===== src/rtl/thor2024_head.sv =====
// rtl/thor2024_head.sv - commit-side head pointer manager for the Thor2024 issue queue
// Retires up to two completed entries per cycle in order, skipping stomped slots.
module thor2024_head #(
  parameter int QENTRIES        = 8,
  parameter int SUPPORT_COMMIT2 = 1,
  parameter int ICNT_W          = 40,
  localparam int NW             = $clog2(QENTRIES)
) (
  input  logic                rst,
  input  logic                clk,
  input  logic [QENTRIES-1:0] iq_v,
  input  logic [QENTRIES-1:0] iq_done,
  input  logic [QENTRIES-1:0] iq_exc,
  input  logic [NW-1:0]       tail0,
  input  logic                commit_stall,
  output logic [NW-1:0]       head0,
  output logic [NW-1:0]       head1,
  output logic                commit0_v,
  output logic                commit1_v,
  output logic [NW-1:0]       commit0_ndx,
  output logic [NW-1:0]       commit1_ndx,
  output logic [QENTRIES-1:0] iq_clr,
  output logic                exc_v,
  output logic [NW-1:0]       exc_ndx,
  output logic [ICNT_W-1:0]   icnt
);

  logic [NW-1:0]       r_head0;
  logic                r_commit0_v;
  logic                r_commit1_v;
  logic [NW-1:0]       r_commit0_ndx;
  logic [NW-1:0]       r_commit1_ndx;
  logic [QENTRIES-1:0] r_iq_clr;
  logic                r_exc_v;
  logic [NW-1:0]       r_exc_ndx;
  logic [ICNT_W-1:0]   r_icnt;

  logic [NW-1:0]       w_head1;
  logic                w_ret0, w_skip0, w_exc0, w_take0;
  logic                w_ret1, w_skip1, w_exc1, w_take1;
  logic                w_commit1;
  logic [NW-1:0]       w_adv;
  logic [QENTRIES-1:0] w_clr;
  logic [ICNT_W-1:0]   w_ret_cnt;

  assign w_head1 = r_head0 + NW'(1);

  assign w_ret0  = iq_v[r_head0] & iq_done[r_head0] & ~commit_stall;
  assign w_skip0 = ~iq_v[r_head0] & (r_head0 != tail0);
  assign w_exc0  = w_ret0 & iq_exc[r_head0];
  assign w_take0 = w_ret0 | w_skip0;

  // An excepting entry at head1 must first become head0 before it can retire.
  assign w_ret1  = iq_v[w_head1] & iq_done[w_head1] & ~commit_stall;
  assign w_skip1 = ~iq_v[w_head1] & (w_head1 != tail0);
  assign w_exc1  = iq_v[w_head1] & iq_exc[w_head1];
  assign w_take1 = w_take0 & ~w_exc0 & (w_ret1 | w_skip1) & (w_head1 != tail0)
                 & (SUPPORT_COMMIT2 != 0) & ~w_exc1;

  assign w_commit1 = w_take1 & w_ret1;
  assign w_adv     = NW'(w_take0) + NW'(w_take1);
  assign w_ret_cnt = ICNT_W'(w_ret0) + ICNT_W'(w_commit1);

  always_comb begin
    w_clr = '0;
    if (w_take0) w_clr[r_head0] = 1'b1;
    if (w_take1) w_clr[w_head1] = 1'b1;
  end

  always_ff @(posedge clk or posedge rst) begin
    if (rst) begin
      r_head0       <= '0;
      r_commit0_v   <= 1'b0;
      r_commit1_v   <= 1'b0;
      r_commit0_ndx <= '0;
      r_commit1_ndx <= '0;
      r_iq_clr      <= '0;
      r_exc_v       <= 1'b0;
      r_exc_ndx     <= '0;
      r_icnt        <= '0;
    end else begin
      r_head0     <= r_head0 + w_adv;
      r_commit0_v <= w_ret0;
      r_commit1_v <= w_commit1;
      r_iq_clr    <= w_clr;
      r_exc_v     <= w_exc0;
      r_icnt      <= r_icnt + w_ret_cnt;
      if (w_ret0)    r_commit0_ndx <= r_head0;
      if (w_commit1) r_commit1_ndx <= w_head1;
      if (w_exc0)    r_exc_ndx     <= r_head0;
    end
  end

  assign head0       = r_head0;
  assign head1       = w_head1;
  assign commit0_v   = r_commit0_v;
  assign commit1_v   = r_commit1_v;
  assign commit0_ndx = r_commit0_ndx;
  assign commit1_ndx = r_commit1_ndx;
  assign iq_clr      = r_iq_clr;
  assign exc_v       = r_exc_v;
  assign exc_ndx     = r_exc_ndx;
  assign icnt        = r_icnt;

endmodule


===== config.mk =====
export PLATFORM = ihp-sg13g2
export DESIGN_NAME = thor2024_head
export DESIGN_NICKNAME = d
export VERILOG_FILES = /design/src/rtl/thor2024_head.sv
export SDC_FILE = /design/constraint.sdc
export NUM_CORES = 1
export LEC_CHECK = 0
export BUFFER_PORTS_ARGS = -buffer_cell sg13g2_buf_2
export CAP_MARGIN = 15
export CELL_PAD_IN_SITES_DETAIL_PLACEMENT = 0
export CELL_PAD_IN_SITES_GLOBAL_PLACEMENT = 1
export CORE_MARGIN = 17
export CORE_UTILIZATION = 35
export DETAILED_ROUTE_END_ITERATION = 6
export GPL_TIMING_DRIVEN = 0
export HOLD_SLACK_MARGIN = 0.12
export PLACE_DENSITY = 0.74
export SLEW_MARGIN = 0
export SYNTH_ARGS = -nofsm -noshare
export SYNTH_HDL_FRONTEND = slang
export SYNTH_SLANG_ARGS = --single-unit

===== constraint.sdc =====
create_clock -name clk -period 2 [get_ports clk]
set_clock_uncertainty 0.1 [all_clocks]
set_input_delay 0 -clock clk [delete_from_list [all_inputs] [get_ports clk]]
set_output_delay 0 -clock clk [all_outputs]
set_load 0.03 [all_outputs]

; Word level (Yosys, flattened, before mapping)
; Cells that the tools add are included.
[op_classes]
eq_ne = 2
bitwise = 21
n_reduce_logical = 2
addsub = 5
magnitude_cmp = 4
mux = 18
[ops]
columns = op, n
row1 = 40-bit by 2-bit adder with 40-bit output, 1
row2 = 1-bit binary-select mux with 3-bit select, 6
row3 = 8-bit 2-to-1 mux, 2
row4 = 1-bit AND, 13
row5 = "3-bit by 4-bit < comparator with 1-bit output, second input constant", 2
row6 = 1-bit 2-to-1 mux, 8
row7 = 8-bit bitwise OR, 1
row8 = 1-bit demux with 3-bit select, 2
row9 = "3-bit by 1-bit >= comparator with 1-bit output, second input constant", 2
row10 = 3-bit != test, 2
row11 = 1-bit inverter, 5
row12 = 1-bit by 1-bit adder with 2-bit output, 2
row13 = "3-bit by 1-bit adder with 3-bit output, second input constant", 1
row14 = 3-bit by 2-bit adder with 3-bit output, 1
row15 = 1-bit logical AND, 2
row16 = 1-bit bitwise OR, 2
[totals]
register_bits = 63

; Logic depth before layout (Yosys ltp)
; Gate-level depths: netlist (run 1).
[depth]
word_depth = 13
depth_mapped = 13

; Worst setup path before layout (run 1)
; Ideal clock, no wire load.
[synth_timing]
kind = register to register
from = reg r_head0[1] (netlist: head0[1])
to = reg r_icnt[11] (netlist: icnt[11])
setup_time_ns = 0.127
arrival_time_ns = 1.612
required_ns = 1.773
path_stages_with_launch = 14
period_less_slack_ns = 1.838
path_slack_ns = 0.162
cell_sequence = dfrbpq_1 -> buf_16 -> buf_16 -> buf_16 -> nor2b_1 -> a221oi_1 -> a21o_1 -> a221oi_1 -> o21ai_1 -> a21o_1 -> buf_4 -> buf_8 -> nor3_2 -> xor2_1
[synth_via]
elab_chain_len = 13
elab_cells_between_ends = 36
cone_classes = add/sub (3) / eq/ne (2) / mux (12) / bitwise (19)
[synth_lines]
columns = item, line_no
row1 = from (decl), 28  ; logic [NW-1:0] r_head0;
row2 = from (signal assigned), 82  ; r_head0 <= r_head0 + w_adv;
row3 = branches (longest 11 deep; another with 3-bit by 1-bit adder with 3-bit output), --
row4 = 1-bit by 1-bit adder with 2-bit output (*), 62  ; assign w_ret_cnt = ICNT_W'(w_ret0) + ICNT_W'(w_commit1);
row5 = 40-bit by 2-bit adder with 40-bit output (*), 87  ; r_icnt <= r_icnt + w_ret_cnt;
row6 = to (signal assigned), 87
row7 = to (decl), 36  ; logic [ICNT_W-1:0] r_icnt;
; Mark *: on every way between the ends. The select of a mux whose other input is x is not followed.
; A chain may end at the register's enable or synchronous reset.

; Final worst setup path (run 1)
[layout_timing]
from = reg r_head0[1] (netlist: head0[1])
to = reg r_icnt[16] (netlist: icnt[16])
; Same word-level chain as after synthesis.

==> tab_implementation.tex, run 1 <==
\begin{tabular}{lr}
\hline
Metric & Value \\
\hline
\multicolumn{2}{l}{\textbf{Die}} \\
\quad Effective utilization at floorplan & 0.3644 \\
\quad Area of the core region & between 15000 and 20000 sq um \\
\quad Height of the die & 167.4 um \\
\quad Tap cells & 0 \\
\quad \# IOs & 96 \\
\quad Die Footprint & $\sim$28000 sq um \\
\quad Number of placement rows & 34 \\
\quad Die X-Extent & 167.4 um \\
\multicolumn{2}{l}{\textbf{Timing}} \\
\quad Worst slew margin relative to its limit & 0.9042 \\
\quad Fraction of the cycle the final worst path needs & 1.010 \\
\quad Final critical delay including setup and external delays & 2.019 ns \\
\quad Transition at the pin with the smallest max-transition slack & around 0.24 ns \\
\quad Unrepaired setup endpoints after global routing & true \\
\quad Pins over their fanout limit & 1 \\
\quad Setup violators final & 2 \\
\quad Worst setup slack after layout & -0.01925 ns \\
\quad Upper clock frequency limit & approximately 500 MHz \\
\quad Total negative slack & -0.03829 ns \\
\quad Hold Worst Slack & around 0.13 ns \\
\quad Final hold violations & 0 \\
\quad Slew Limit Fails & 0 \\
\multicolumn{2}{l}{\textbf{Status}} \\
\quad Run status & finished, violations left \\
\quad Violations in the final reports & fanout limit, setup timing \\
\multicolumn{2}{l}{\textbf{Synth}} \\
\quad Distinct cell type count of the synthesized netlist & 35 \\
\quad Mux contribution to synthesized area & 0.06177 \\
\quad Yosys reg bits & between 60 and 70 \\
\quad Register area share after synthesis & 0.4956 \\
\quad Simple-gate share of the synthesized area & 0.2072 \\
\quad Warnings, synthesis & 1 \\
\quad Complex-gate fraction of the synthesized area & 0.06145 \\
\quad Cell area after synthesis & a little over 6000 sq um \\
\quad Cell count after synthesis & 337 \\
\quad Synthesized Nets & $\sim$370 \\
\quad Top flip-flop cell by instance count after synthesis & sg13g2\_dfrbpq\_1 \\
\quad Post-synthesis share of cell area spent on xor and xnor gates & 0.1049 \\
\quad Average cell area after synthesis & around 18 sq um \\
\quad Combinational family with the most area after synthesis & simple AND/OR/NAND/NOR gates \\
\multicolumn{2}{l}{\textbf{CTS}} \\
\quad Clock latency on the worst-skew pair & roughly 0.33 ns \\
\quad Number of buffers inserted during clock tree synthesis & 17 \\
\quad \# clock sinks & between 60 and 70 \\
\quad Number of buffers on the longest clock path & 2 \\
\quad Total number of H-tree levels & 4 \\
\quad Clock tree from TritonCTS & built \\
\quad Clk root buf & sg13g2\_buf\_4 \\
\quad Worst-path clk slew & 0.03 ns \\
\multicolumn{2}{l}{\textbf{Flow run}} \\
\quad Number of maximum-capacitance violations & 0 \\
\multicolumn{2}{l}{\textbf{Placed design}} \\
\quad Setup Slack @ Placement & -0.8673 ns \\
\quad Final Wtd Congestion & 0.5532 \\
\quad Port buffer count & 95 \\
\quad Placed wire-length estimate after detailed placement & about 10000 um \\
\multicolumn{2}{l}{\textbf{Detailed routing}} \\
\quad Post-DR vias/cell & about 5.7 \\
\quad Remaining antenna violation count & 0 \\
\quad Post-route DRC violation count & 0 \\
\quad Drt first-iter violations & about 110 \\
\quad Sum of routed wire length over all layers & 14250 um \\
\quad Wire length per cell after detailed routing & 26.93 um \\
\quad DRT Pass-1 Iters & 4 \\
\quad Via count & about 3000 \\
\multicolumn{2}{l}{\textbf{Setup path}} \\
\quad Critical path data arrival time & between 2 and 2.5 ns \\
\quad Cell occurring most often along the worst timing path & sg13g2\_buf\_16 \\
\quad Setup crit start kind & flop \\
\quad Dominant delay contributor by cell family on the critical path & buffers and inverters \\
\quad Worst setup EP type & flop \\
\quad Critical-path cell list & buf\_16 -> buf\_16 -> buf\_8 -> mux2\_1 -> mux4\_1 -> nand3\_1 -> buf\_4 -> a21oi\_2 -> o21ai\_1 -> a21o\_2 -> buf\_8 -> buf\_16 -> buf\_16 -> nor3\_2 -> xor2\_1 \\
\quad Setup Crit Path Kind & reg -> reg \\
\quad Count of cells along the worst register-to-register path & 15 \\
\quad Combined buffer and inverter count along the critical path & 7 \\
\quad Setup slack of the worst register-to-register path & -0.02 ns \\
\quad Critical Path RT & $\sim$2.1 ns \\
\quad Slowest cell on the critical path & sg13g2\_dfrbpq\_2 \\
\quad Logic depth of the worst setup path including buffers & 15 \\
\quad Biggest cell delay along the critical path & 0.21 ns \\
\quad Largest driver fanout on the critical path & 8 \\
\multicolumn{2}{l}{\textbf{Pwr}} \\
\quad Design Power & about 0.0055 W \\
\quad Portion of total power attributed to combinational logic & 0.440 \\
\quad Net Sw Frac & 0.2974 \\
\quad Internal power contribution & slightly below 0.004 W \\
\quad Leakage & 589.5 nW \\
\quad Max VDD drop & 0.007143 V \\
\quad Net switching component of the power & roughly 0.0016 W \\
\quad Power Density & 637.9 nW/um\^{}2 \\
\quad Power share of the sequential group & 0.389 \\
\quad Proportion of power drawn by the clock network & 0.171 \\
\multicolumn{2}{l}{\textbf{GRT}} \\
\quad Antenna violations before repair & 0 \\
\quad Pin count of the biggest net entering global routing & 17 \\
\quad Vias in the first global route & 3155 \\
\quad Global route total overflow & 0 \\
\quad Wire length of the first global-routing pass & 21780 um \\
\quad Aggregate global-route resource usage & 0.06872 \\
\multicolumn{2}{l}{\textbf{Cells and area}} \\
\quad Antenna diode count & 0 \\
\quad Area overhead of the layout relative to synthesis & 39.13\% \\
\quad Final-stage net count & 560 \\
\quad Layout cell share with drive strength beyond 1 & 0.3629 \\
\quad Commonest non-fill, non-tap cell in the layout & sg13g2\_buf\_2 \\
\quad Post-layout util & 0.5070 \\
\quad Commonest cells after routing, fill and taps aside & sg13g2\_buf\_2, sg13g2\_dfrbpq\_1, sg13g2\_buf\_1, sg13g2\_xnor2\_1, sg13g2\_buf\_8 \\
\multicolumn{2}{l}{\textbf{Hold path}} \\
\quad Hold Path Class & in -> reg \\
\quad Worst Hold Path Cells & 8 \\
\hline
\end{tabular}
## power groups by stage
stage	clock network, W	logic, W	registers (W)
finish	0.000946	0.00243	0.00215
global route	0.00102	0.00261	0.00217
CTS	0.000968	0.00226	0.00215
detailed placement	0	0.00191	0.00216
global placement	0	0.00185	0.00216
floorplan	0	0.00116	0.00235
## flip-flops by register name, indices dropped and copies added (netlist names)
signal and flops:
exc_ndx 3, commit0_v 1, commit1_v 1, commit0_ndx 3
commit1_ndx 3, head0 3, icnt 40, exc_v 1
iq_clr 8
## cell type report
type,count,area [sq um]
flip-flops and latches,63,3092
repair buffers,177,1920
fillers,981,8424
plain buffers,11,230.4
clock inverters,1,5.443
inverters,26,150.6
multi-input cells,234,2874
clock buffers,17,391.9
## per-layer routing
metal,vias up,GRT usage,routed length [um]
Metal5,-,0,0
Metal4,0,0,209
Metal3,50,0.1044,6036
Metal2,1365,0.1794,8000
Metal1,1581,-,-
## kinds of logic (layout without fill, tap and decap cells)
kind of cell | count (synthesis) | count (layout)
flops | 63 | 63
compound gates | 35 | 35
simple gates | 135 | 135
mux | 19 | 19
buf+inv | 40 | 232
xor+xnor | 45 | 45
## worst min-delay path, stage by stage
cell,delay [ns]
sg13g2_buf_2,0.06
sg13g2_nor2b_1,0.05
sg13g2_nor2_1,0.09
sg13g2_a21oi_2,0.10
sg13g2_inv_1,0.06
sg13g2_a21oi_1,0.09
sg13g2_nand2_1,0.04
sg13g2_o21ai_1,0.04
## path summary, 6_finish.rpt
path | start | end
worst max-delay path | head0[1]$_DFF_PP0_ | icnt[16]$_DFF_PP0_
worst min-delay path | tail0[0] | iq_clr[4]$_DFF_PP0_
worst max register to register | head0[1]$_DFF_PP0_ | icnt[16]$_DFF_PP0_
worst min register to register | icnt[39]$_DFF_PP0_ | icnt[39]$_DFF_PP0_
max in group asynchronous | rst | icnt[2]$_DFF_PP0_
min in group asynchronous | rst | icnt[38]$_DFF_PP0_
## synthesized netlist by cell type (all sizes together), types with 4 or more instances
library cell	instances	area share
nand3b	5	0.010
buf	14	0.045
xor2	17	0.040
mux2	17	0.050
and3	4	0.0082
nand3	12	0.017
nand2	26	0.031
xnor2	28	0.065
nor2b	14	0.021
nor4	6	0.012
a221oi	5	0.012
o21ai	11	0.016
nand4	7	0.012
dfrbpq	63	0.50
a21o	6	0.012
inv	26	0.024
nor3	17	0.034
nor2	20	0.023
nand2b	8	0.012
and2	10	0.015
a21oi	7	0.011
a22oi	6	0.010
## metrics by stage
step / instances / area (sq um)
2_1_floorplan: 337 / 6227
3_3_place_gp: 432 / 7089
3_5_place_dp: 457 / 7270
4_1_cts: 514 / 8393
5_1_grt: 529 / 8664
6_report: 529 / 8664
## what timing repair did
item                                   CTS  global route
resized for setup                       51            30
pin swaps                               20            21
endpoints found under the hold margin   27             0
gates cloned                             0             0
setup buffers                           33            18
hold buffers                            10             0
setup endpoints to repair               59            54
No activity file was read; power rests on OpenSTA's default activity.
==> run 2, diff against run 1 <==
--- a/config.mk
+++ b/config.mk
@@ -15,6 +15,7 @@
 export GPL_TIMING_DRIVEN = 0
 export HOLD_SLACK_MARGIN = 0.12
 export PLACE_DENSITY = 0.74
+export RECOVER_POWER = 100
 export SLEW_MARGIN = 0
 export SYNTH_ARGS = -nofsm -noshare
 export SYNTH_HDL_FRONTEND = slang
==> run 2 against run 1 <==
Against the previous run: the run still ends with fanout limit, setup timing unresolved; total power shrank 1.0%; first-iteration DRC count shrank 0.93%; die area is the same; sequential power is essentially flat; register-to-register slack is essentially flat; non-clock buffer count is the same; cell area shrank 1.3%; maximum frequency grew 0.16%; clock power is essentially flat; critical endpoint is now icnt[33]$_DFF_PP0_.
==> tab_implementation.tex, run 2 (same netlist as run 1, synthesis figures left out) <==
\begin{tabular}{lr}
\hline
Metric & Value \\
\hline
\multicolumn{2}{l}{\textbf{Die}} \\
\quad Effective utilization at floorplan & 0.3644 (unchanged) \\
\quad \# IOs & 96 (unchanged) \\
\quad Die Footprint & 28020 sq um (unchanged) \\
\quad Die X-Extent & 167.4 um (unchanged) \\
\quad Tap cells & 0 (unchanged) \\
\quad Area of the core region & 17090 sq um (unchanged) \\
\quad Height of the die & 167.4 um (unchanged) \\
\quad Number of placement rows & 34 (unchanged) \\
\multicolumn{2}{l}{\textbf{Timing}} \\
\quad Worst slew margin relative to its limit & 0.9011 (-0.003135) \\
\quad Final critical delay including setup and external delays & 2.016 ns (-0.003278 ns) \\
\quad Hold Worst Slack & 0.1378 ns (+0.004610 ns) \\
\quad Pins over their fanout limit & 1 (unchanged) \\
\quad Slew Limit Fails & 0 (unchanged) \\
\quad Worst setup slack after layout & -0.01597 ns (+0.003279 ns) \\
\quad Fraction of the cycle the final worst path needs & 1.008 (-0.001639) \\
\quad Unrepaired setup endpoints after global routing & true \\
\quad Final hold violations & 0 (unchanged) \\
\quad Total negative slack & -0.03118 ns (+0.007107 ns) \\
\quad Transition at the pin with the smallest max-transition slack & 0.2480 ns (+0.007860 ns) \\
\quad Upper clock frequency limit & 496.0 MHz (+0.16\%) \\
\quad Setup violators final & 2 (unchanged) \\
\multicolumn{2}{l}{\textbf{CTS}} \\
\quad Clock latency on the worst-skew pair & 0.33 ns (about the same) \\
\quad \# clock sinks & 63 (unchanged) \\
\quad Number of buffers on the longest clock path & 2 (unchanged) \\
\quad Worst-path clk slew & 0.03 ns (about the same) \\
\quad Total number of H-tree levels & 4 (unchanged) \\
\quad Number of buffers inserted during clock tree synthesis & 17 (unchanged) \\
\quad Clk root buf & sg13g2\_buf\_4 \\
\quad Clock tree from TritonCTS & built \\
\multicolumn{2}{l}{\textbf{GRT}} \\
\quad Antenna violations before repair & 0 (unchanged) \\
\quad Wire length of the first global-routing pass & 21780 um (unchanged) \\
\quad Global route total overflow & 0 (unchanged) \\
\quad Vias in the first global route & 3155 (unchanged) \\
\quad Aggregate global-route resource usage & 0.06872 (unchanged) \\
\quad Pin count of the biggest net entering global routing & 17 (unchanged) \\
\multicolumn{2}{l}{\textbf{Setup path}} \\
\quad Biggest cell delay along the critical path & 0.21 ns (about the same) \\
\quad Slowest cell on the critical path & sg13g2\_dfrbpq\_2 \\
\quad Setup crit start kind & flop \\
\quad Worst setup EP type & flop \\
\quad Cell occurring most often along the worst timing path & sg13g2\_buf\_16 \\
\quad Critical path data arrival time & 2.12 ns (about the same) \\
\quad Setup Crit Path Kind & reg -> reg \\
\quad Critical-path cell list & buf\_16 -> buf\_16 -> buf\_8 -> mux2\_1 -> mux4\_1 -> nand3\_1 -> buf\_4 -> a21oi\_2 -> o21ai\_1 -> a21o\_2 -> buf\_8 -> buf\_16 -> buf\_16 -> nor3\_2 -> xnor2\_1 \\
\quad Critical Path RT & 2.10 ns (about the same) \\
\quad Largest driver fanout on the critical path & 8 (unchanged) \\
\multicolumn{2}{l}{\textbf{Cells and area}} \\
\quad Final non-filler cell area & 8549 sq um (-1.3\%) \\
\quad Antenna diode count & 0 (unchanged) \\
\quad Final-stage net count & 560 (unchanged) \\
\quad Post-Layout Cell Count & 529 (unchanged) \\
\quad Commonest non-fill, non-tap cell in the layout & sg13g2\_buf\_1 \\
\quad Commonest cells after routing, fill and taps aside & sg13g2\_buf\_1, sg13g2\_dfrbpq\_1, sg13g2\_buf\_2, sg13g2\_xnor2\_1, sg13g2\_buf\_8 \\
\quad Area overhead of the layout relative to synthesis & 37.30\% \\
\quad Layout cell share with drive strength beyond 1 & 0.2439 (-0.1191) \\
\quad Number of flip-flops under the largest register name & 40 (unchanged) \\
\multicolumn{2}{l}{\textbf{Detailed routing}} \\
\quad DRT Pass-1 Iters & 4 (unchanged) \\
\quad Via count & 2999 (+0.10\%) \\
\quad Sum of routed wire length over all layers & 14170 um (-0.51\%) \\
\quad Post-route DRC violation count & 0 (unchanged) \\
\quad Remaining antenna violation count & 0 (unchanged) \\
\quad Drt first-iter violations & 107 (-0.93\%) \\
\quad Post-DR vias/cell & 5.669 (+0.10\%) \\
\quad Wire length per cell after detailed routing & 26.79 um (-0.51\%) \\
\multicolumn{2}{l}{\textbf{Pwr}} \\
\quad Net Sw Frac & 0.2999 (+0.002455) \\
\quad Power share of the sequential group & 0.392 (+0.003) \\
\quad Power Density & 639.9 nW/um\^{}2 (+0.32\%) \\
\quad Proportion of power drawn by the clock network & 0.173 (+0.002) \\
\quad Portion of total power attributed to combinational logic & 0.435 (-0.005) \\
\quad Leakage & 589.3 nW (about the same) \\
\quad Net switching component of the power & 0.001641 W (-0.19\%) \\
\quad Max VDD drop & 0.007176 V (+0.46\%) \\
\quad Internal power contribution & 0.003830 W (-1.4\%) \\
\multicolumn{2}{l}{\textbf{Status}} \\
\quad Violations in the final reports & fanout limit, setup timing \\
\quad Run status & finished, violations left \\
\multicolumn{2}{l}{\textbf{Hold path}} \\
\quad Hold Path Class & in -> reg \\
\multicolumn{2}{l}{\textbf{Placed design}} \\
\quad DP Area & 7270 sq um (unchanged) \\
\quad Final Wtd Congestion & 0.5532 (unchanged) \\
\quad Port buffer count & 95 (unchanged) \\
\quad Placed wire-length estimate after detailed placement & 10410 um (unchanged) \\
\quad Cells after DPL & 457 (unchanged) \\
\multicolumn{2}{l}{\textbf{Flow run}} \\
\quad Number of maximum-capacitance violations & 0 (unchanged) \\
\hline
\end{tabular}
-- run 2: changes by cell type in the layout (fill, tap and decap cells not counted) --
| cell | previous run | this run |
|---|---|---|
| sg13g2_buf_2 | 105 | 42 |
| sg13g2_buf_1 | 50 | 113 |
-- run 2: timing repair --
action,CTS,global route
pin swaps,20,21
resized for setup,51,30
hold buffers,10,0
setup endpoints to repair,59,54
hold endpoints to repair,27,0
setup buffers,33,18
-- run 2: path summary, 6_finish.rpt --
kind                                    start                    endpoint  slack (ns)  cells after the start
max                        head0[1]$_DFF_PP0_          icnt[33]$_DFF_PP0_       -0.02                     15
min in group asynchronous                 rst  commit0_ndx[0]$_DFFE_PP0P_        0.48                      5
min                                  tail0[0]         iq_clr[4]$_DFF_PP0_        0.14                      8
max reg2reg                head0[1]$_DFF_PP0_          icnt[33]$_DFF_PP0_       -0.02                     15
min reg2reg                icnt[39]$_DFF_PP0_          icnt[39]$_DFF_PP0_        0.18                      1
max in group asynchronous                 rst           icnt[2]$_DFF_PP0_        0.93                      7
-- run 2: area by class of cell --
cell class | count | area, sq um
fill | 1002 | 8539
clock inverter | 1 | 5.443
clock buffer | 17 | 391.9
multi-input combinational | 234 | 2874
timing repair buffer | 177 | 1805
inverter | 26 | 150.6
sequential | 63 | 3092
buffer | 11 | 230.4
-- run 2: worst max-delay path: cells and delay by family (launching register included) --
family,cells,cell delay (ns)
xor+xnor,1,0.11
simple gates,2,0.20
buf+inv,7,0.58
compound gates,3,0.34
flops,1,0.21
mux,2,0.32
-- run 2: power groups by stage --
stage	sequential (W)	clock (W)	combinational (W)
6_report	0.00215	0.000945	0.00238
5_1_grt	0.00217	0.00102	0.00256
4_1_cts	0.00215	0.000968	0.00226
3_5_place_dp	0.00216	0	0.00191
3_3_place_gp	0.00216	0	0.00185
2_1_floorplan	0.00235	0	0.00116
-- run 2: layer usage --
layer	GRT usage	wire (um)	share of wire	vias to the layer above
Metal5	0	0	0	-
Metal3	0.1044	5996	0.42	42
Metal4	0	217	0.015	0
Metal2	0.1794	7959	0.56	1376
Metal1	-	-	-	1581
-- run 2: metrics by stage --
stage          utilization  total power (W)  setup WS (ns)
3_5_place_dp        0.4255         0.004072        -0.8673
5_1_grt             0.5003         0.005750        -0.1347
6_report            0.5003         0.005471       -0.01597
4_1_cts             0.4912         0.005371       -0.05656
2_1_floorplan            -         0.003506         0.1616
3_3_place_gp        0.4148         0.004009      0.0009217
==> run 3, diff against run 2 <==
==> constraint.sdc (replaced) <==
create_clock -name clk -period 2.2 [get_ports clk]
set_clock_uncertainty 0.1 [all_clocks]
set_input_delay 0 -clock clk [delete_from_list [all_inputs] [get_ports clk]]
set_output_delay 0 -clock clk [all_outputs]
set_load 0.03 [all_outputs]
==> run 3 against run 2 <==
Against the previous run: the flow finishes with violations (fanout limit); wire length down 6.8%; first-iteration DRC count down 3.7%; flip-flop and latch count unchanged; core utilization down 3.5 points; final cell count down 6.4%; critical path depth down 1; maximum frequency down 3.4%; cell area down 7.1%; critical path type unchanged; largest cell class unchanged; highest routed layer unchanged.
==> tab_implementation.tex, run 3 (same netlist as run 1, synthesis figures left out) <==
\begin{tabular}{lr}
\hline
Metric & Value \\
\hline
\multicolumn{2}{l}{\textbf{Status}} \\
\quad Run status & finished, violations left \\
\quad Violations in the final reports & fanout limit \\
\multicolumn{2}{l}{\textbf{Cells and area}} \\
\quad Area overhead of the layout relative to synthesis & 27.56\% \\
\quad Post-layout util & 0.4649 (-0.03546) \\
\quad Commonest non-fill, non-tap cell in the layout & sg13g2\_buf\_1 \\
\quad Antenna diode count & 0 (unchanged) \\
\quad Final-stage net count & 526 (-6.1\%) \\
\quad Fill count & 1030 (+2.8\%) \\
\quad Area taken by multi-input logic gates & 2718 sq um (-5.4\%) \\
\quad Layout cell share with drive strength beyond 1 & 0.1758 (-0.06810) \\
\quad Final non-filler cell area & 7943 sq um (-7.1\%) \\
\quad Number of flip-flops under the largest register name & 40 (unchanged) \\
\quad Commonest cells after routing, fill and taps aside & sg13g2\_buf\_1, sg13g2\_dfrbpq\_1, sg13g2\_buf\_2, sg13g2\_xnor2\_1 \\
\quad Sequential cell area & 3088 sq um (-0.12\%) \\
\multicolumn{2}{l}{\textbf{Timing}} \\
\quad Upper clock frequency limit & 479.4 MHz (-3.4\%) \\
\quad Final hold violations & 0 (unchanged) \\
\quad Final critical delay including setup and external delays & 2.086 ns (+0.06992 ns) \\
\quad Worst slew margin relative to its limit & 0.8884 (-0.01267) \\
\quad Transition at the pin with the smallest max-transition slack & 0.2797 ns (+0.03178 ns) \\
\quad Pins over their fanout limit & 1 (unchanged) \\
\quad Total negative slack & 0 ns (+0.03118 ns) \\
\quad Worst setup slack after layout & 0.1141 ns (+0.1301 ns) \\
\quad Setup violators final & 0 (-2) \\
\quad Fraction of the cycle the final worst path needs & 0.9481 (-0.05985) \\
\quad Slew Limit Fails & 0 (unchanged) \\
\multicolumn{2}{l}{\textbf{Pwr}} \\
\quad Power Density & 589.9 nW/um\^{}2 (-7.8\%) \\
\quad Internal power contribution & 0.003293 W (-14\%) \\
\quad Proportion of power drawn by the clock network & 0.184 (+0.011) \\
\quad Portion of total power attributed to combinational logic & 0.402 (-0.033) \\
\quad Power share of the sequential group & 0.415 (+0.023) \\
\quad Design Power & 0.004686 W (-14\%) \\
\quad Net Sw Frac & 0.2972 (-0.002682) \\
\quad Leakage & 618.5 nW (+4.9\%) \\
\quad Net switching component of the power & 0.001393 W (-15\%) \\
\quad Max VDD drop & 0.005903 V (-18\%) \\
\multicolumn{2}{l}{\textbf{Setup path}} \\
\quad Setup Crit Path Kind & reg -> reg \\
\quad Setup crit start kind & flop \\
\quad Critical Path RT & 2.31 ns (+0.21 ns) \\
\quad Largest driver fanout on the critical path & 8 (unchanged) \\
\quad Cell occurring most often along the worst timing path & sg13g2\_buf\_8 \\
\quad Critical path data arrival time & 2.19 ns (+0.07 ns) \\
\quad Critical-path cell list & buf\_16 -> buf\_2 -> mux2\_1 -> mux4\_1 -> nand3\_1 -> buf\_4 -> a21oi\_2 -> o21ai\_1 -> a21o\_2 -> buf\_8 -> buf\_8 -> buf\_8 -> nor3\_1 -> xnor2\_1 \\
\quad Setup slack of the worst register-to-register path & 0.11 ns (+0.13 ns) \\
\quad Slowest cell on the critical path & sg13g2\_mux4\_1 \\
\quad Biggest cell delay along the critical path & 0.21 ns (about the same) \\
\quad Worst setup EP type & flop \\
\quad Count of cells along the worst register-to-register path & 14 (-1) \\
\multicolumn{2}{l}{\textbf{Detailed routing}} \\
\quad Post-DR vias/cell & 5.711 (+0.74\%) \\
\quad Wire length the detailed router placed on Metal2 & 7162 um (-10\%) \\
\quad Via count & 2827 (-5.7\%) \\
\quad Routed length on Metal4 & 189 um (-13\%) \\
\quad Drt first-iter violations & 103 (-3.7\%) \\
\quad Sum of routed wire length over all layers & 13220 um (-6.8\%) \\
\quad Remaining antenna violation count & 0 (unchanged) \\
\quad Post-route DRC violation count & 0 (unchanged) \\
\quad Metal3 Routed Length & 5863 um (-2.2\%) \\
\quad Wire length per cell after detailed routing & 26.70 um (-0.35\%) \\
\quad DRT Pass-1 Iters & 4 (unchanged) \\
\multicolumn{2}{l}{\textbf{CTS}} \\
\quad Number of buffers inserted during clock tree synthesis & 17 (unchanged) \\
\quad Number of buffers on the longest clock path & 2 (unchanged) \\
\quad Clock tree from TritonCTS & built \\
\quad Worst-path clk slew & 0.03 ns (about the same) \\
\quad Total number of H-tree levels & 4 (unchanged) \\
\quad \# clock sinks & 63 (unchanged) \\
\quad Clk root buf & sg13g2\_buf\_4 \\
\quad Clock latency on the worst-skew pair & 0.33 ns (about the same) \\
\multicolumn{2}{l}{\textbf{GRT}} \\
\quad Vias in the first global route & 3042 (-3.6\%) \\
\quad Antenna violations before repair & 0 (unchanged) \\
\quad Wire length of the first global-routing pass & 20660 um (-5.1\%) \\
\quad Pin count of the biggest net entering global routing & 17 (unchanged) \\
\quad Aggregate global-route resource usage & 0.06541 (-0.003307) \\
\quad Global route total overflow & 0 (unchanged) \\
\multicolumn{2}{l}{\textbf{Placed design}} \\
\quad Placed wire-length estimate after detailed placement & 10410 um (unchanged) \\
\quad Final Wtd Congestion & 0.5532 (unchanged) \\
\quad Setup Slack @ Placement & -0.6673 ns (+0.2000 ns) \\
\quad DP Area & 7270 sq um (unchanged) \\
\quad Port buffer count & 95 (unchanged) \\
\multicolumn{2}{l}{\textbf{Die}} \\
\quad Die X-Extent & 167.4 um (unchanged) \\
\quad \# IOs & 96 (unchanged) \\
\quad Tap cells & 0 (unchanged) \\
\quad Effective utilization at floorplan & 0.3644 (unchanged) \\
\quad Die Footprint & 28020 sq um (unchanged) \\
\quad Area of the core region & 17090 sq um (unchanged) \\
\quad Height of the die & 167.4 um (unchanged) \\
\quad Number of placement rows & 34 (unchanged) \\
\multicolumn{2}{l}{\textbf{Hold path}} \\
\quad Hold Path Class & in -> reg \\
\quad Worst Hold Path Cells & 8 (unchanged) \\
\multicolumn{2}{l}{\textbf{Flow run}} \\
\quad Number of maximum-capacitance violations & 0 (unchanged) \\
\hline
\end{tabular}
==> run 3: metal layers <==
metal | vias up | part of all wire | global-route usage
Metal1 | 1512 | - | -
Metal2 | 1281 | 0.54 | 0.1662
Metal3 | 34 | 0.44 | 0.1029
Metal4 | 0 | 0.014 | 0
Metal5 | - | 0 | 0
==> run 3: timing repair <==
item	CTS	global route
resized for setup	26	11
endpoints found under the hold margin	24	0
hold buffers	9	0
setup endpoints to repair	51	24
pin swaps	7	14
setup buffers	7	8
==> run 3: stage by stage <==
stage / std cells / hold WS (ns)
2_1_floorplan: 337 / 0.1148
3_3_place_gp: 432 / 0.1571
3_5_place_dp: 457 / 0.1576
4_1_cts: 490 / 0.1242
5_1_grt: 495 / 0.1869
6_report: 495 / 0.1378
==> run 3: final cells by class <==
cell class	count	area share
sequential	63	0.3888
inverter	26	0.01896
clock buffer	17	0.04934
timing repair buffer	142	0.1695
multi-input combinational	234	0.3422
buffer	12	0.03061
clock inverter	1	0.0006852
==> run 3: power groups by stage <==
stage               registers, W  clock network, W  logic [W]
finish                   0.00194          0.000862    0.00188
global route             0.00197          0.000928    0.00204
CTS                      0.00195          0.000880    0.00188
detailed placement       0.00196                 0    0.00174
global placement         0.00196                 0    0.00168
floorplan                0.00214                 0    0.00105
==> run 3: worst max-delay path, delay by kind of cell, from the launching register on <==
family | cells | cell delay (ns)
buffers and inverters | 6 | 0.57
flip-flops | 1 | 0.20
XOR/XNOR | 1 | 0.11
AO/OA/AOI/OAI | 3 | 0.34
AND/OR/NAND/NOR | 2 | 0.26
multiplexers | 2 | 0.38
==> run 3: worst paths after layout <==
check,startpoint,endpoint
max,head0[1]$_DFF_PP0_,icnt[12]$_DFF_PP0_
min in group asynchronous,rst,iq_clr[0]$_DFF_PP0_
max reg2reg,head0[1]$_DFF_PP0_,icnt[12]$_DFF_PP0_
min reg2reg,icnt[39]$_DFF_PP0_,icnt[39]$_DFF_PP0_
min,tail0[0],iq_clr[4]$_DFF_PP0_
max in group asynchronous,rst,icnt[2]$_DFF_PP0_
